<file path="src/rtl/hazard_stall_unit.sv">
// hazard_stall_unit: load-use/branch/memory-wait hazard detection driving pipeline enables, with perf counters
module hazard_stall_unit #(
  parameter int CNT_W    = 32,
  parameter int MAX_WAIT = 16
) (
  input  logic             clk,
  input  logic             rst_n,
  input  logic [4:0]       id_rs1,
  input  logic [4:0]       id_rs2,
  input  logic             id_uses_rs1,
  input  logic             id_uses_rs2,
  input  logic [4:0]       ex_rd,
  input  logic             ex_memread,
  input  logic             mem_memread,
  input  logic             mem_ready,
  input  logic             branch_taken,
  output logic             pc_write,
  output logic             ifid_write,
  output logic             ifid_flush,
  output logic             idex_bubble,
  output logic             pipe_freeze,
  output logic             mem_timeout,
  output logic [CNT_W-1:0] stall_cnt,
  output logic [CNT_W-1:0] flush_cnt
);
  typedef enum logic {RUN, MEM_WAIT} state_t;
  state_t state, state_nx;
  logic [7:0] wait_cnt;
  logic lu, wt, stall_inc, flush_inc;
  assign lu = ex_memread && ex_rd != 5'd0 &&
              ((id_uses_rs1 && ex_rd == id_rs1) || (id_uses_rs2 && ex_rd == id_rs2));
  assign wt = mem_memread && !mem_ready;
  assign stall_inc = wt || (lu && !branch_taken);
  assign flush_inc = !wt && branch_taken;
  // outputs track wt directly; the state only qualifies the wait counter
  always_comb begin
    state_nx    = wt ? MEM_WAIT : RUN;
    pc_write    = 1'b1;
    ifid_write  = 1'b1;
    ifid_flush  = 1'b0;
    idex_bubble = 1'b0;
    pipe_freeze = 1'b0;
    if (!rst_n) begin
      pc_write    = 1'b0;
      ifid_write  = 1'b0;
      ifid_flush  = 1'b1;
      idex_bubble = 1'b1;
    end else if (wt) begin
      pc_write    = 1'b0;
      ifid_write  = 1'b0;
      pipe_freeze = 1'b1;
    end else if (branch_taken) begin
      ifid_flush  = 1'b1;
      idex_bubble = 1'b1;
    end else if (lu) begin
      pc_write    = 1'b0;
      ifid_write  = 1'b0;
      idex_bubble = 1'b1;
    end
  end
  always_ff @(posedge clk) begin
    if (!rst_n) begin
      state       <= RUN;
      wait_cnt    <= 8'd0;
      mem_timeout <= 1'b0;
      stall_cnt   <= '0;
      flush_cnt   <= '0;
    end else begin
      state    <= state_nx;
      wait_cnt <= state == RUN ? 8'd0 : wait_cnt == 8'hff ? wait_cnt : wait_cnt + 8'd1;
      if (state == MEM_WAIT && wt && wait_cnt == 8'(MAX_WAIT - 1))
        mem_timeout <= 1'b1;
      if (stall_inc && stall_cnt != '1)
        stall_cnt <= stall_cnt + CNT_W'(1);
      if (flush_inc && flush_cnt != '1)
        flush_cnt <= flush_cnt + CNT_W'(1);
    end
  end
endmodule

</file>
<file path="config.mk">
export PLATFORM = ihp-sg13g2
export DESIGN_NAME = hazard_stall_unit
export DESIGN_NICKNAME = d
export VERILOG_FILES = /design/src/rtl/hazard_stall_unit.sv
export SDC_FILE = /design/constraint.sdc
export NUM_CORES = 1
export LEC_CHECK = 0
export ABC_AREA = 1
export BUFFER_PORTS_ARGS = -buffer_cell sg13g2_buf_2
export CAP_MARGIN = 30
export CORE_ASPECT_RATIO = 2
export CORE_MARGIN = 25
export CORE_UTILIZATION = 30
export DETAILED_ROUTE_END_ITERATION = 16
export PLACE_DENSITY = 0.56
export SETUP_SLACK_MARGIN = 0.2
export SLEW_MARGIN = 20
export SYNTH_ARGS = -nofsm -noshare
export SYNTH_HDL_FRONTEND = slang
export SYNTH_SLANG_ARGS = --single-unit
</file>
<file path="constraint.sdc">
create_clock -name clk -period 2.9 [get_ports clk]
set_clock_uncertainty 0.2 [all_clocks]
set_input_delay 0.145 -clock clk [delete_from_list [all_inputs] [get_ports clk]]
set_output_delay 0.145 -clock clk [all_outputs]
set_load 0.02 [all_outputs]
</file>
<file path="ihp-sg13g2_excerpts/config.mk">
# Some lines of ihp-sg13g2/config.mk
# A value set with ?= is a default, which the design's own settings replace.
export DONT_USE_CELLS += \
sg13g2_lgcp_1 \
sg13g2_sighold \
sg13g2_slgcp_1 \
sg13g2_dfrbp_2
export IO_PLACER_V ?= Metal2
export IO_PLACER_H ?= Metal3
export MIN_ROUTING_LAYER    ?= Metal2
export MAX_ROUTING_LAYER    ?= Metal5
</file>
<file path="ihp-sg13g2_excerpts/tech.lef">
# Some lines of ihp-sg13g2/lef/sg13g2_tech.lef
LAYER Metal1
  TYPE ROUTING ;
  DIRECTION HORIZONTAL ;
  PITCH 0.42 ;
  WIDTH 0.16 ;
END Metal1
LAYER Metal2
  TYPE ROUTING ;
  DIRECTION VERTICAL ;
  PITCH 0.48 ;
  WIDTH 0.20 ;
END Metal2
LAYER Metal3
  TYPE ROUTING ;
  DIRECTION HORIZONTAL ;
  PITCH 0.42 ;
  WIDTH 0.20 ;
END Metal3
LAYER Metal4
  TYPE ROUTING ;
  DIRECTION VERTICAL ;
  PITCH 0.48 ;
  WIDTH 0.20 ;
END Metal4
LAYER Metal5
  TYPE ROUTING ;
  DIRECTION HORIZONTAL ;
  PITCH 0.42 ;
  WIDTH 0.20 ;
END Metal5
# Some lines of ihp-sg13g2/lef/sg13g2_stdcell.lef
SITE CoreSite
  CLASS CORE ;
  SIZE 0.48 BY 3.78 ;
END CoreSite
</file>
<file path="ihp-sg13g2_excerpts/setRC.tcl">
# Some lines of ihp-sg13g2/setRC.tcl
# kohm/um and pF/um, for estimates until the routed wires are extracted.
set_layer_rc -layer Metal2 -resistance 2.53519E-03 -capacitance 1.69121E-04
set_layer_rc -layer Metal3 -resistance 1.54329E-03 -capacitance 1.82832E-04
set_layer_rc -layer Metal4 -resistance 6.31424E-04 -capacitance 1.66454E-04
set_layer_rc -layer Metal5 -resistance 6.84051E-04 -capacitance 8.57431E-05
set_wire_rc -signal -resistance 2.07259E-03 -capacitance 1.73072E-04
set_wire_rc -clock -resistance 2.48603E-03 -capacitance 1.44812E-04
</file>
<file path="ihp-sg13g2_excerpts/cells.lib">
/* Excerpt of the cell library that the flow read, with its values unchanged. It holds, for a
   selection of cell families, the type with the most total area after synthesis of run 1. Some
   cells of the worst setup path after layout of run 1 are included. Delay tables are given for some
   arcs of that path, cut to the rows and columns near its slews and loads. Other cells, attributes
   and tables are omitted. */
/* ihp-sg13g2/lib/sg13g2_stdcell_typ_1p20V_25C.lib */
library (sg13g2_stdcell_typ_1p20V_25C) {
  delay_model : table_lookup;
  capacitive_load_unit (1,pf);
  leakage_power_unit : "1pW";
  time_unit : "1ns";
  voltage_unit : "1V";
  input_threshold_pct_fall : 50;
  input_threshold_pct_rise : 50;
  nom_temperature : 25;
  nom_voltage : 1.2;
  output_threshold_pct_fall : 50;
  output_threshold_pct_rise : 50;
  slew_lower_threshold_pct_fall : 20;
  slew_lower_threshold_pct_rise : 20;
  slew_upper_threshold_pct_fall : 80;
  slew_upper_threshold_pct_rise : 80;
  operating_conditions (sg13g2_stdcell_typ_1p20V_25C) {
    process : 1;
    temperature : 25;
    voltage : 1.2;
  }
  lu_table_template (TIMING_DELAY_7x7ds1) {
    variable_1 : input_net_transition;
    variable_2 : total_output_net_capacitance;
  }
  cell (sg13g2_a21oi_2) {
    area : 14.5152;
    pin (Y) {
      direction : "output";
      function : "!((A1*A2)+B1)";
      timing () {
        related_pin : "A1";
        timing_sense : negative_unate;
        timing_type : combinational;
        cell_fall (TIMING_DELAY_7x7ds1) {
          index_1 ("0.0186, 0.0966, 0.174");
          index_2 ("0.001, 0.0468");
          values ( \
            "0.0360945, 0.133629", \
            "0.0637239, 0.17566", \
            "0.0806653, 0.212489" \
          );
        }
      }
    }
    pin (A1) {
      direction : "input";
      capacitance : 0.00581304;
    }
    pin (A2) {
      direction : "input";
      capacitance : 0.00608028;
    }
    pin (B1) {
      direction : "input";
      capacitance : 0.00564011;
    }
  }
  cell (sg13g2_and2_2) {
    area : 10.8864;
    pin (X) {
      direction : "output";
      function : "(A*B)";
      timing () {
        related_pin : "B";
        timing_sense : positive_unate;
        timing_type : combinational;
        cell_rise (TIMING_DELAY_7x7ds1) {
          index_1 ("0.0186, 0.0966");
          index_2 ("0.001, 0.0468, 0.078");
          values ( \
            "0.0863817, 0.164218, 0.208246", \
            "0.119986, 0.198528, 0.24261" \
          );
        }
      }
    }
    pin (A) {
      direction : "input";
      capacitance : 0.00253864;
    }
    pin (B) {
      direction : "input";
      capacitance : 0.00255322;
    }
  }
  cell (sg13g2_buf_1) {
    area : 7.2576;
    pin (X) {
      direction : "output";
      function : "A";
      timing () {
        related_pin : "A";
        timing_sense : positive_unate;
        timing_type : combinational;
        cell_fall (TIMING_DELAY_7x7ds1) {
          index_1 ("0.0186, 0.0966");
          index_2 ("0.001, 0.0234");
          values ( \
            "0.0526983, 0.107891", \
            "0.0854813, 0.142136" \
          );
        }
      }
    }
    pin (A) {
      direction : "input";
      capacitance : 0.00226339;
    }
  }
  cell (sg13g2_dfrbpq_1) {
    area : 48.9888;
    cell_leakage_power : 510.516;
    pin (Q) {
      direction : "output";
      function : "IQ";
    }
    pin (CLK) {
      direction : "input";
      capacitance : 0.00276968;
    }
    pin (D) {
      direction : "input";
      capacitance : 0.00141962;
    }
    pin (RESET_B) {
      direction : "input";
      capacitance : 0.00508666;
    }
    ff (IQ,IQN) {
      clear : "RESET_B'";
      clocked_on : "CLK";
      next_state : "D";
    }
  }
  cell (sg13g2_dfrbpq_2) {
    area : 50.8032;
    pin (Q) {
      direction : "output";
      function : "IQ";
      timing () {
        related_pin : "CLK";
        timing_sense : non_unate;
        timing_type : rising_edge;
        cell_rise (TIMING_DELAY_7x7ds1) {
          index_1 ("0.0186, 0.0966");
          index_2 ("0.001, 0.0468");
          values ( \
            "0.167479, 0.239245", \
            "0.205028, 0.276785" \
          );
        }
      }
    }
    pin (CLK) {
      direction : "input";
      capacitance : 0.00277906;
    }
    pin (D) {
      direction : "input";
      capacitance : 0.00142328;
    }
    pin (RESET_B) {
      direction : "input";
      capacitance : 0.00513072;
    }
    ff (IQ,IQN) {
      clear : "RESET_B'";
      clocked_on : "CLK";
      next_state : "D";
    }
  }
  cell (sg13g2_nand2_1) {
    area : 7.2576;
    cell_leakage_power : 81.2456;
    pin (Y) {
      direction : "output";
      function : "!(A*B)";
    }
    pin (A) {
      direction : "input";
      capacitance : 0.00288593;
    }
    pin (B) {
      direction : "input";
      capacitance : 0.00297812;
    }
  }
  cell (sg13g2_nand2_2) {
    area : 10.8864;
    pin (Y) {
      direction : "output";
      function : "!(A*B)";
      timing () {
        related_pin : "A";
        timing_sense : negative_unate;
        timing_type : combinational;
        cell_fall (TIMING_DELAY_7x7ds1) {
          index_1 ("0.0186, 0.0966");
          index_2 ("0.001, 0.0468");
          values ( \
            "0.027759, 0.128487", \
            "0.0486642, 0.169885" \
          );
        }
      }
    }
    pin (A) {
      direction : "input";
      capacitance : 0.00559162;
    }
    pin (B) {
      direction : "input";
      capacitance : 0.00571313;
    }
  }
  cell (sg13g2_nor2_1) {
    area : 7.2576;
    cell_leakage_power : 82.9235;
    pin (Y) {
      direction : "output";
      function : "!(A+B)";
    }
    pin (A) {
      direction : "input";
      capacitance : 0.00304068;
    }
    pin (B) {
      direction : "input";
      capacitance : 0.00291906;
    }
  }
  cell (sg13g2_nor2_2) {
    area : 10.8864;
    pin (Y) {
      direction : "output";
      function : "!(A+B)";
      timing () {
        related_pin : "B";
        timing_sense : negative_unate;
        timing_type : combinational;
        cell_rise (TIMING_DELAY_7x7ds1) {
          index_1 ("0.0186, 0.0966");
          index_2 ("0.001, 0.0234");
          values ( \
            "0.0310609, 0.0993172", \
            "0.0515849, 0.133242" \
          );
        }
      }
    }
    pin (A) {
      direction : "input";
      capacitance : 0.00580332;
    }
    pin (B) {
      direction : "input";
      capacitance : 0.00560432;
    }
  }
  cell (sg13g2_nor2b_1) {
    area : 9.072;
    pin (Y) {
      direction : "output";
      function : "!(A+!B_N)";
      timing () {
        related_pin : "A";
        timing_sense : negative_unate;
        timing_type : combinational;
        cell_rise (TIMING_DELAY_7x7ds1) {
          index_1 ("0.0186, 0.0966, 0.174");
          index_2 ("0.001, 0.0234");
          values ( \
            "0.035322, 0.168088", \
            "0.0582541, 0.20336", \
            "0.0706163, 0.236802" \
          );
        }
      }
    }
    pin (A) {
      direction : "input";
      capacitance : 0.00292348;
    }
    pin (B_N) {
      direction : "input";
      capacitance : 0.00226593;
    }
  }
}
</file>
; ---- Yosys cells after proc, flatten, opt, wreduce, memory -nomap -nowiden
; Cells that the tools add are included.
[totals]
word_cells = 45
output_inout_bits = 70
reg_bits = 74
[op_classes]
reduce_logical = 18
addsub = 3
muxes = 13
n_eq_ne = 6
[op_table]
columns = op, n
row1 = "32-bit by 1-bit adder with 32-bit output, second input constant", 2
row2 = "32-bit inequality test, second input constant", 2
row3 = 1-bit two-way mux, 13
row4 = 1-bit logical AND, 11
row5 = 5-bit equality test, 2
row6 = "8-bit by 1-bit adder with 8-bit output, second input constant", 1
row7 = "8-bit by 4-bit equality test with 1-bit output, second input constant", 1
row8 = "8-bit equality test, second input constant", 1
row9 = 5-bit nonzero test, 1
row10 = 1-bit zero test, 3
row11 = 1-bit logical OR, 2
row12 = 2-bit AND reduction, 1

; ---- Logic depth before layout (Yosys ltp)
; Gate-level depths: netlist of run 1.
[depth]
ltp_word = 8
ltp_mapped = 23
mapped_depth_nobuf = 21

; ---- Worst setup path before layout of run 1
; No wires, ideal clock.
[synth_timing]
path_kind = register to register
startpoint = reg flush_cnt[0]
endpoint = reg flush_cnt[30]
setup_time_ns = 0.118
stages_incl_launch_ff = 18
setup_slack_ns = 0.180
t_arrival_ns = 2.402
synth_period_minus_slack_ns = 2.720
cell_sequence = dfrbpq_1 > nand2_2 > nor3_2 > nand4_1 > nor3_2 > nand4_1 > nor3_2 > nand4_1 > nor3_2 > nand4_1 > nor3_2 > nand4_1 > buf_4 > nand2_2 > buf_8 > nor2b_1 > nor2_1 > nor2_2
[synth_between]
elab_chain_len = 2
elab_cells_between_ends = 3
cone_classes = add/sub: 1 / eq/ne: 1 / reduce/logical: 1
[synth_rtl]
columns = element, line
row1 = start: declaration, 24  ; output logic [CNT_W-1:0] flush_cnt
row2 = start signal: assignment, 76  ; flush_cnt <= flush_cnt + CNT_W'(1);
row3 = branches (longest 2 deep; another with 32-bit by 1-bit adder with 32-bit output), --
; Several ways; the timed one is not identified.
; A chain may end at the register's enable or synchronous reset.

; ---- Worst setup path in the final report of run 1
[layout_timing]
startpoint = reg stall_cnt[0]
endpoint = reg stall_cnt[4]
[layout_between]
elab_chain_len = 2
elab_cells_between_ends = 3
cone_classes = add/sub: 1 / eq/ne: 1 / reduce/logical: 1
[layout_rtl]
columns = element, line
row1 = start: declaration, 23  ; output logic [CNT_W-1:0] stall_cnt,
row2 = start signal: assignment, 74  ; stall_cnt <= stall_cnt + CNT_W'(1);
row3 = branches (longest 2 deep; another with 32-bit by 1-bit adder with 32-bit output), --
; Several ways; the timed one is not identified.

; ---- Use of the excerpt's cells after synthesis of run 1
[synth_cells_by_type]
columns = lib_cell, n, total_area_um2
row1 = dfrbpq_1, 74, 3625.2
row2 = nand2_1, 74, 537.1
row3 = nor2_1, 73, 529.8
row4 = nor2b_1, 19, 172.4
row5 = buf_1, 12, 87.1
row6 = nand2_2, 2, 21.8
row7 = nor2_2, 1, 10.9
row8 = other types (20), 266, 2478.4
row9 = total, 521, 7462.6

; ---- Slew, load and delay along the final worst setup path of run 1
; Loads are pin plus wire capacitance. Wire resistance can move a delay away from a plain table lookup.
[layout_launch]
path_kind = register to register
launch_clk_at_ns = 0.2952
[layout_arcs]
columns = lib_cell, arc, edges, input_wire_delay_ns, in_slew_ns, load_pF, arc_delay_ns
row1 = dfrbpq_2, CLK->Q, rise->rise, 0.0000, 0.0285, 0.0201, 0.2020
row2 = nand2_2, A->Y, rise->fall, 0.0004, 0.0530, 0.0118, 0.0628
row3 = buf_1, A->X, fall->fall, 0.0001, 0.0507, 0.0041, 0.0739
row4 = buf_1, A->X, fall->fall, 0.0000, 0.0237, 0.0062, 0.0677
row5 = buf_1, A->X, fall->fall, 0.0001, 0.0286, 0.0073, 0.0724
row6 = buf_1, A->X, fall->fall, 0.0001, 0.0318, 0.0052, 0.0687
row7 = buf_1, A->X, fall->fall, 0.0001, 0.0261, 0.0069, 0.0703
row8 = buf_1, A->X, fall->fall, 0.0001, 0.0306, 0.0073, 0.0733
row9 = buf_1, A->X, fall->fall, 0.0001, 0.0320, 0.0067, 0.0724
row10 = buf_1, A->X, fall->fall, 0.0001, 0.0302, 0.0105, 0.0811
row11 = buf_1, A->X, fall->fall, 0.0002, 0.0414, 0.0040, 0.0697
row12 = buf_1, A->X, fall->fall, 0.0000, 0.0231, 0.0050, 0.0645
row13 = (+9 left out), --, --, --, --, --, --
row14 = buf_1, A->X, fall->fall, 0.0000, 0.0224, 0.0048, 0.0637
row15 = buf_1, A->X, fall->fall, 0.0000, 0.0247, 0.0043, 0.0634
row16 = buf_1, A->X, fall->fall, 0.0000, 0.0234, 0.0068, 0.0689
row17 = buf_1, A->X, fall->fall, 0.0001, 0.0302, 0.0090, 0.0772
row18 = buf_1, A->X, fall->fall, 0.0001, 0.0368, 0.0041, 0.0679
row19 = buf_1, A->X, fall->fall, 0.0000, 0.0231, 0.0067, 0.0686
row20 = buf_1, A->X, fall->fall, 0.0001, 0.0300, 0.0116, 0.0835
row21 = buf_1, A->X, fall->fall, 0.0002, 0.0445, 0.0112, 0.0888
row22 = nor2_2, B->Y, fall->rise, 0.0002, 0.0437, 0.0080, 0.0603
row23 = and2_2, B->X, rise->rise, 0.0000, 0.0531, 0.0279, 0.1470
row24 = a21oi_2, A1->Y, rise->fall, 0.0004, 0.0732, 0.0053, 0.0654
row25 = nor2b_1, A->Y, fall->rise, 0.0000, 0.0466, 0.0021, 0.0503
[layout_capture]
t_arrival_ns = 2.7924
required_time_ns = 2.8736
setup_slack_ns = 0.0812

==> flow_summary.yaml, run 1 <==
grt:
  grt_max_degree: 17
  grt_pass1_wl_mm: 26.4
  antenna_found_initial: 0
  grt-ovfl-total: 0
  grt_pass1_vias: 3891
  grt.total_usage_pct: 5.42
sta:
  whs_ps: 73.6
  worstMarginPinSlew_ps: 418
  period_share_pct: 97.2
  relSlewSlack_pct: 83.3
  post-route-min-period_ps: 2820
  setup_viol: 0
  setup-tns-final_ps: 0
  hold_viol: 0
  drv_fanout: 1
  rsz0062_at_grt: "true"
  fin_ws_ps: 81.2
  fmax_mhz: 355
  finalMaxSlewViolations: 0
status:
  status: "complete, but fails checks"
  violations: "fanout limit"
worst_setup_path:
  crit_required_ps: 2870
  crit_slowest_cell: "dfrbpq_2"
  worstSetupPathType: "reg -> reg"
  ff2ff_setup_slack_ps: 80
  end_kind: "flip-flop"
  cpMostUsedCell: "buf_1"
  crit_arrival_ps: 2790
  crit_fanout: 4
  critPathMaxStageDelay_ps: 200
  cp-start-kind: "flip-flop"
detailed_routing:
  viasPerCell: 5.20
  drc: 0
  drtIter0Drc: 291
  wl_metal2_mm: 9.78
  antenna_left: 0
  first_pass_iters: 5
  wl_metal3_mm: 7.69
  metal4WireLength_microns: 651
  via_count: 4177
  wl_mm: 18.1
  avgRoutedWirePerCell_microns: 22.5
cts:
  root_buffer: "buf_8"
  max-clock-path-buffers: 2
  cts_tree: "built"
  path_clk_slew_ps: 30
  htree_levels: 4
  numCtsBuffers: 17
  insertion_delay_ps: 300
  cts_sinks: 74
logic_synthesis:
  syn_inst: 521
  syn_avg_cell_area_sq_um: 14.3
  ys.flop_type: "dfrbpq_1"
  synth_top_area_share_pct: 48.6
  ys_seq_area_share_pct: 48.6
  netlist_area_sq_um: 7460
  yosysTopAreaCell: "dfrbpq_1"
  synthTopCellsByCount: "dfrbpq_1, nand2_1, nor2_1"
  yosysUniqueCellTypes: 27
  ys_top_cells_by_area: "dfrbpq_1, nand2_1, nor2_1"
  yosysWarningCount: 1
  ys_ff_latch: 74
floorplan:
  floorplan.die.height_microns: 273
  rows: 58
  design.die.area_sq_um: 44100
  core-area_sq_um: 24300
  ioPinCount: 93
  tapcell.inserted: 0
  die_width_microns: 162
  initial_utilization_pct: 30.7
placed_design:
  routabilityCongestion: 0.563
  port_buffers: 92
  dp_hpwl_mm: 13.6
  dp_slack_ps: -83.6
cells_and_area:
  syn2layout_area_growth_pct: 41.8
  fill_cells: 1547
  n_antenna_cell: 0
  finalNetCount: 814
  final_layout_size_suffix_gt1_share_pct: 23.0
worst_hold_path:
  hold_path_class: "in -> reg"
power_and_ir_drop:
  p_total_w: 0.00279
  peakVddDrop_mv: 3.90
  p_per_area_nw_per_um2: 264
  p_leak_nw: 905
flow_run:
  max_cap_violations: 0
final timing paths:
path,start,to,depth (start not counted)
worst max-delay path,stall_cnt[0],stall_cnt[4],32
worst min-delay path,branch_taken,flush_cnt[31],5
worst max register to register,stall_cnt[0],stall_cnt[4],32
worst min register to register,wait_cnt[1],wait_cnt[1],2
cell families (layout without fill, tap and decap cells):
logic type      after synthesis  after routing  share of synthesized area (%)
compound gates               62             62                           7.71
xor+xnor                     24             24                           4.67
buf+inv                      83            293                           7.71
flops                        74             74                           48.6
other cells                   1             74                         0.0973
simple gates                277            277                           31.2
power breakdown:
part	switching (W)	total, W	internal, W
Clock	0.000369	0.00124	0.000865
Combinational	0.0000880	0.000147	0.0000589
Sequential	0.00000800	0.00141	0.00140
Total	0.000465	0.00279	0.00232
worst max-delay path, delay by kind of cell (launching register included):
kind	cells	cell delay (ps)
buf+inv	27	1890
flops	1	200
simple gates	4	320
compound gates	1	70
layout by cell type (no fill, tap or decap), types with 2 or more instances in the layout:
master           n
nor2_1          58
nor2b_2          3
a21oi_2          4
buf_2          100
dlygate4sd3_1    3
dfrbpq_2         5
buf_1          100
a21oi_1         43
and2_1           3
xnor2_1         19
nand4_1         12
nand2_2         10
dfrbpq_1        69
buf_4            2
nand3_1         43
nor2b_1         16
o21ai_1         12
inv_1           63
nand2b_1         6
and3_1           3
nor4_1           2
nand2_1         66
nor3_2          19
buf_8            6
nor2_2          16
tiehi           74
xor2_1           5
inv_2            2
nor3_1          19
a221oi_1         2
buf_16          16
what timing repair did:
| item | in CTS | in global routing |
|---|---|---|
| endpoints found under the hold margin | 4 | 0 |
| resized for setup | 12 | 62 |
| pin swaps | 10 | 32 |
| endpoints found under the setup margin | 60 | 63 |
| setup buffers | 14 | 57 |
| hold buffers | 3 | 0 |
registers in the layout, indices dropped and copies added, names as in the netlist:
register     count
flush_cnt       32
stall_cnt       32
wait_cnt         8
mem_timeout      1
state            1
cell type report:
cell class | instances | area (sq um) | area share, %
Clock buffer | 26 | 815 | 7.70
Sequential cell | 74 | 3630 | 34.3
Timing Repair Buffer | 201 | 1760 | 16.7
Tie cell | 74 | 537 | 5.07
Clock inverter | 6 | 32.7 | 0.309
Multi-Input combinational cell | 363 | 3470 | 32.8
Inverter | 60 | 336 | 3.17
metal layers:
| metal | GRT usage [%] | share of wire (%) |
|---|---|---|
| Metal5 | 0 | 0 |
| Metal2 | 14.1 | 54 |
| Metal4 | 0.0207 | 3.6 |
| Metal3 | 8.26 | 42 |
per-stage QoR:
step	utilization, %	cell area [sq um]	std cells
after floorplan	-	7990	594
after global placement	36.3	8840	698
after detailed placement	36.3	8840	698
after CTS	40.6	9870	747
after global routing	43.5	10600	804
final	43.5	10600	804
Power figures use the tool's default switching activity.
==> inputs of run 2 (changes only) <==
==> constraint.sdc (replaced) <==
create_clock -name clk -period 3.6 [get_ports clk]
set_clock_uncertainty 0.2 [all_clocks]
set_input_delay 0.18 -clock clk [delete_from_list [all_inputs] [get_ports clk]]
set_output_delay 0.18 -clock clk [all_outputs]
set_load 0.02 [all_outputs]
==> run 2 against run 1 <==
Compared with the run above: the flow still finishes with violations (fanout limit); setup slack better by 430 ps; highest routed layer unchanged; cell area down 8.1%; sequential power down 20%; power down 21%; via count down 9.5%; largest power group unchanged.
==> flow_summary.yaml, run 2 (synthesis gave the netlist of run 1 again) <==
status:
  status: "complete, but fails checks"
  violations: "fanout limit"
grt:
  grt.total_usage_pct: 5.26
  grt_pass1_wl_mm: 25.5
  grt_max_degree: 17
  antenna_found_initial: 0
  grt-ovfl-total: 0
  grt_pass1_vias: 3847
sta:
  setup-tns-final_ps: 0
  worstMarginPinSlew_ps: 253
  post-route-min-period_ps: 3090
  setup_viol: 0
  relSlewSlack_pct: 89.9
  drv_fanout: 1
  fmax_mhz: 324
  whs_ps: 88.9
  hold_viol: 0
  finalMaxSlewViolations: 0
  rsz0062_at_grt: "false"
  period_share_pct: 85.8
detailed_routing:
  first_pass_iters: 4
  via_count: 3779
  viasPerCell: 5.19
  drtIter0Drc: 223
  drc: 0
  wl_mm: 16.6
  antenna_left: 0
  avgRoutedWirePerCell_microns: 22.8
cells_and_area:
  final_layout_size_suffix_gt1_share_pct: 17.3
  most-common-layout-cells: "buf_2, dfrbpq_1, tiehi"
  layout_commonest_cell: "buf_2"
  finalNetCount: 747
  top_regs: "flush_cnt (32), stall_cnt (32), wait_cnt (8)"
  n_antenna_cell: 0
  final_area_sq_um: 9720
  finalNonFillerCells: 728
  syn2layout_area_growth_pct: 30.3
placed_design:
  dp_hpwl_mm: 13.3
  routabilityCongestion: 0.552
  port_buffers: 92
  dp.cells: 692
  place_area_sq_um: 8790
floorplan:
  ioPinCount: 93
  floorplan.die.height_microns: 273
  die_width_microns: 162
  initial_utilization_pct: 30.7
  core-area_sq_um: 24300
  rows: 58
  design.die.area_sq_um: 44100
  tapcell.inserted: 0
worst_hold_path:
  hold_path_class: "reg -> reg"
worst_setup_path:
  crit_fanout: 7
  end_kind: "flip-flop"
  crit_arrival_ps: 3070
  crit_required_ps: 3580
  worstSetupPathType: "reg -> reg"
  cp-start-kind: "flip-flop"
cts:
  max-clock-path-buffers: 2
  cts_tree: "built"
  root_buffer: "buf_8"
  htree_levels: 4
  insertion_delay_ps: 300
  cts_sinks: 74
  numCtsBuffers: 17
  path_clk_slew_ps: 30
flow_run:
  max_cap_violations: 0
power_and_ir_drop:
  p_per_area_nw_per_um2: 226
  peakVddDrop_mv: 2.20
  p_leak_nw: 940
==> run 2: path summary, 6_finish.rpt <==
check	startpoint	endpoint	slack (ps)	cells after the start
max	stall_cnt[0]	stall_cnt[30]	510	22
min	wait_cnt[1]	wait_cnt[1]	90	2
max reg2reg	stall_cnt[0]	stall_cnt[30]	510	22
min reg2reg	wait_cnt[1]	wait_cnt[1]	90	2
==> run 2: final cells by class <==
class	instances	area, sq um
Sequential cell	74	3630
Clock buffer	17	749
Inverter	60	328
Multi-Input combinational cell	363	3270
Clock inverter	6	32.7
Tie cell	74	537
Timing Repair Buffer	134	1180
Fill cell	1627	14600
==> run 2: repair_timing <==
action	CTS	global route
endpoints found under the setup margin	0	60
hold buffers	3	0
setup buffers	0	10
resized for setup	0	5
hold endpoints to repair	3	0
==> run 2: critical path, cell delays in order, from the launching register on <==
cell and delay, ps:
dfrbpq_1 210, nand2_1 80, inv_1 40, nand3_1 110, nor2b_2 130, nand3_1 180, nor2_2 130, nand2_2 90
nor3_2 100, nand3_1 150, nor3_2 180, nand4_1 220, nor2_1 130, nand3_1 170, nor2_1 80, nand2_1 140
nand2_1 90, inv_2 80, buf_1 160, nand2_1 100, nor2b_1 70, nor2_1 70, nor2_1 50
==> run 2: per-stage QoR <==
stage	util, %	worst slack (ps)	total power [W]
global placement	36.2	374	0.00124
finish	40.0	513	0.00220
CTS	39.6	219	0.00222
global route	40.0	173	0.00227
detailed placement	36.2	231	0.00124
floorplan	-	880	0.00121
==> run 2: where the power goes <==
group          internal (W)  switching [W]
combinational     0.0000377      0.0000660
clock              0.000669       0.000289
sequential          0.00113     0.00000651
==> run 2: layer usage <==
layer,global-route usage (%),wire [microns],part of all wire [%],vias to the layer above
Metal5,0,0,0,-
Metal3,8.03,7280,44,60
Metal1,-,-,-,2083
Metal2,13.7,9020,54,1636
Metal4,0,261,1.6,0
==> inputs of run 3 (changes only) <==
--- a/config.mk
+++ b/config.mk
@@ -9,10 +9,11 @@
 export BUFFER_PORTS_ARGS = -buffer_cell sg13g2_buf_2
 export CAP_MARGIN = 30
 export CORE_ASPECT_RATIO = 2
-export CORE_MARGIN = 25
-export CORE_UTILIZATION = 30
+export CORE_MARGIN = 35
+export CORE_UTILIZATION = 35
 export DETAILED_ROUTE_END_ITERATION = 16
-export PLACE_DENSITY = 0.56
+export HOLD_SLACK_MARGIN = 0.03
+export PLACE_DENSITY = 0.62
 export SETUP_SLACK_MARGIN = 0.2
 export SLEW_MARGIN = 20
 export SYNTH_ARGS = -nofsm -noshare
==> run 3 against run 2 <==
Compared with the run above: the flow still finishes with violations (fanout limit); critical path type unchanged; power barely moved; first-iteration DRC count is 3.6% higher; highest routed layer unchanged; clock power barely moved; die area grew 8.6%.
==> flow_summary.yaml, run 3 (synthesis gave the netlist of run 1 again) <==
cells_and_area:
  layout_commonest_cell: "buf_2"
  finalNonFillerCells: 728
  final_layout_size_suffix_gt1_share_pct: 16.6
  syn2layout_area_growth_pct: 30.0
  n_antenna_cell: 0
  top_regs: "flush_cnt (32), stall_cnt (32), wait_cnt (8)"
  most-common-layout-cells: "buf_2, nand2_1, dfrbpq_1, tiehi, nor2_1"
  finalNetCount: 747
  final_area_sq_um: 9700
floorplan:
  tapcell.inserted: 0
  rows: 53
  core-area_sq_um: 20700
  ioPinCount: 93
  die_width_microns: 173
  initial_utilization_pct: 36.1
  floorplan.die.height_microns: 277
  design.die.area_sq_um: 47900
sta:
  post-route-min-period_ps: 3200
  fmax_mhz: 313
  relSlewSlack_pct: 87.1
  hold_viol: 0
  whs_ps: 68.0
  worstMarginPinSlew_ps: 324
  finalMaxSlewViolations: 0
  setup_viol: 0
  rsz0062_at_grt: "true"
  setup-tns-final_ps: 0
  period_share_pct: 88.8
  drv_fanout: 1
worst_setup_path:
  rr_worst_depth: 18
  critPathMaxStageDelay_ps: 250
  ff2ff_setup_slack_ps: 400
  crit_fanout: 8
  worst-path-buf-inv: 4
  timing.rr.end: "flush_cnt[12]"
  crit_path_cell_trace: "nand2_2 -> nor3_2 -> nand4_1 -> nor3_2 -> nand4_1 -> buf_2 -> nor3_2 -> nand4_1 -> nor3_2 -> nand4_1 -> nor3_2 -> nand4_1 -> buf_1 -> buf_1 -> buf_1 -> nand3_1 -> nand2_1 -> nor2_1"
  crit_required_ps: 3580
  crit_family: "simple AND/OR/NAND/NOR gates"
  worstReg2RegStart: "flush_cnt[0]"
  crit_slowest_cell: "nand4_1"
  cp-start-kind: "flip-flop"
  startpoint: "flush_cnt[0]"
  crit_arrival_ps: 3180
  worstSetupPathType: "reg -> reg"
  end_kind: "flip-flop"
cts:
  path_clk_slew_ps: 30
  insertion_delay_ps: 300
  htree_levels: 4
  root_buffer: "buf_8"
  cts_tree: "built"
  cts_sinks: 74
  numCtsBuffers: 17
  max-clock-path-buffers: 2
placed_design:
  place_area_sq_um: 8800
  dp.cells: 693
  port_buffers: 92
  routabilityCongestion: 0.520
  dp_hpwl_mm: 14.2
detailed_routing:
  wl_mm: 17.5
  via_count: 3866
  avgRoutedWirePerCell_microns: 24.0
  drc: 0
  first_pass_iters: 6
  drtIter0Drc: 231
  viasPerCell: 5.31
  antenna_left: 0
grt:
  grt.total_usage_pct: 4.97
  grt_pass1_vias: 3832
  grt-ovfl-total: 0
  grt_max_degree: 17
  antenna_found_initial: 0
  grt_pass1_wl_mm: 26.5
power_and_ir_drop:
  peakVddDrop_mv: 2.37
  p_total_w: 0.00220
  p_leak_nw: 731
  p_per_area_nw_per_um2: 226
status:
  violations: "fanout limit"
  status: "complete, but fails checks"
flow_run:
  max_cap_violations: 0
worst_hold_path:
  min_to: "flush_cnt[31]"
  hp-start: "branch_taken"
  hold_path_class: "in -> reg"
  holdPathStages: 5
[run 3: power breakdown]
part	switching (W)	internal, W	total (W)
registers	0.00000614	0.00113	0.00113
clock network	0.000289	0.000669	0.000959
logic	0.0000671	0.0000378	0.000105
[run 3: cell type report]
class                   count  area (sq um)
tie cells                  74           537
clock buffers              17           749
multi-input cells         363          3260
fillers                  1264         11000
inverters                  60           328
clock inverters             6          32.7
repair buffers            134          1170
flip-flops and latches     74          3630
[run 3: worst register-to-register path: cells and delay by family, from the launching register on]
kind | cells | stage delay (ps)
buffers and inverters | 4 | 620
flip-flops | 1 | 210
AND/OR/NAND/NOR | 14 | 2070
[run 3: stage by stage]
stage,util (%),setup slack (ps)
6_report,46.9,403
5_1_grt,46.9,150
4_1_cts,46.6,241
3_5_place_dp,42.6,121
3_3_place_gp,42.6,244
2_1_floorplan,-,880
[run 3: worst max path at each step]
stage / cells past startpoint / end
3_5_place_dp: 17 / flush_cnt[12]
2_1_floorplan: 17 / flush_cnt[30]
5_1_grt: 18 / flush_cnt[28]
6_report: 18 / flush_cnt[12]
4_1_cts: 17 / flush_cnt[12]
3_3_place_gp: 17 / flush_cnt[12]
[run 3: metal layers]
metal | vias up | GRT usage (%) | routed length (microns)
Metal3 | 88 | 6.96 | 6780
Metal5 | - | 0 | 0
Metal1 | 2086 | - | -
Metal4 | 0 | 0.0641 | 435
Metal2 | 1692 | 13.6 | 10300
[run 3: timing repair]
item | CTS | global route
endpoints found under the setup margin | 11 | 45
resized for setup | 0 | 1
setup buffers | 1 | 8
hold endpoints to repair | 5 | 0
hold buffers | 3 | 0
pin swaps | 1 | 6
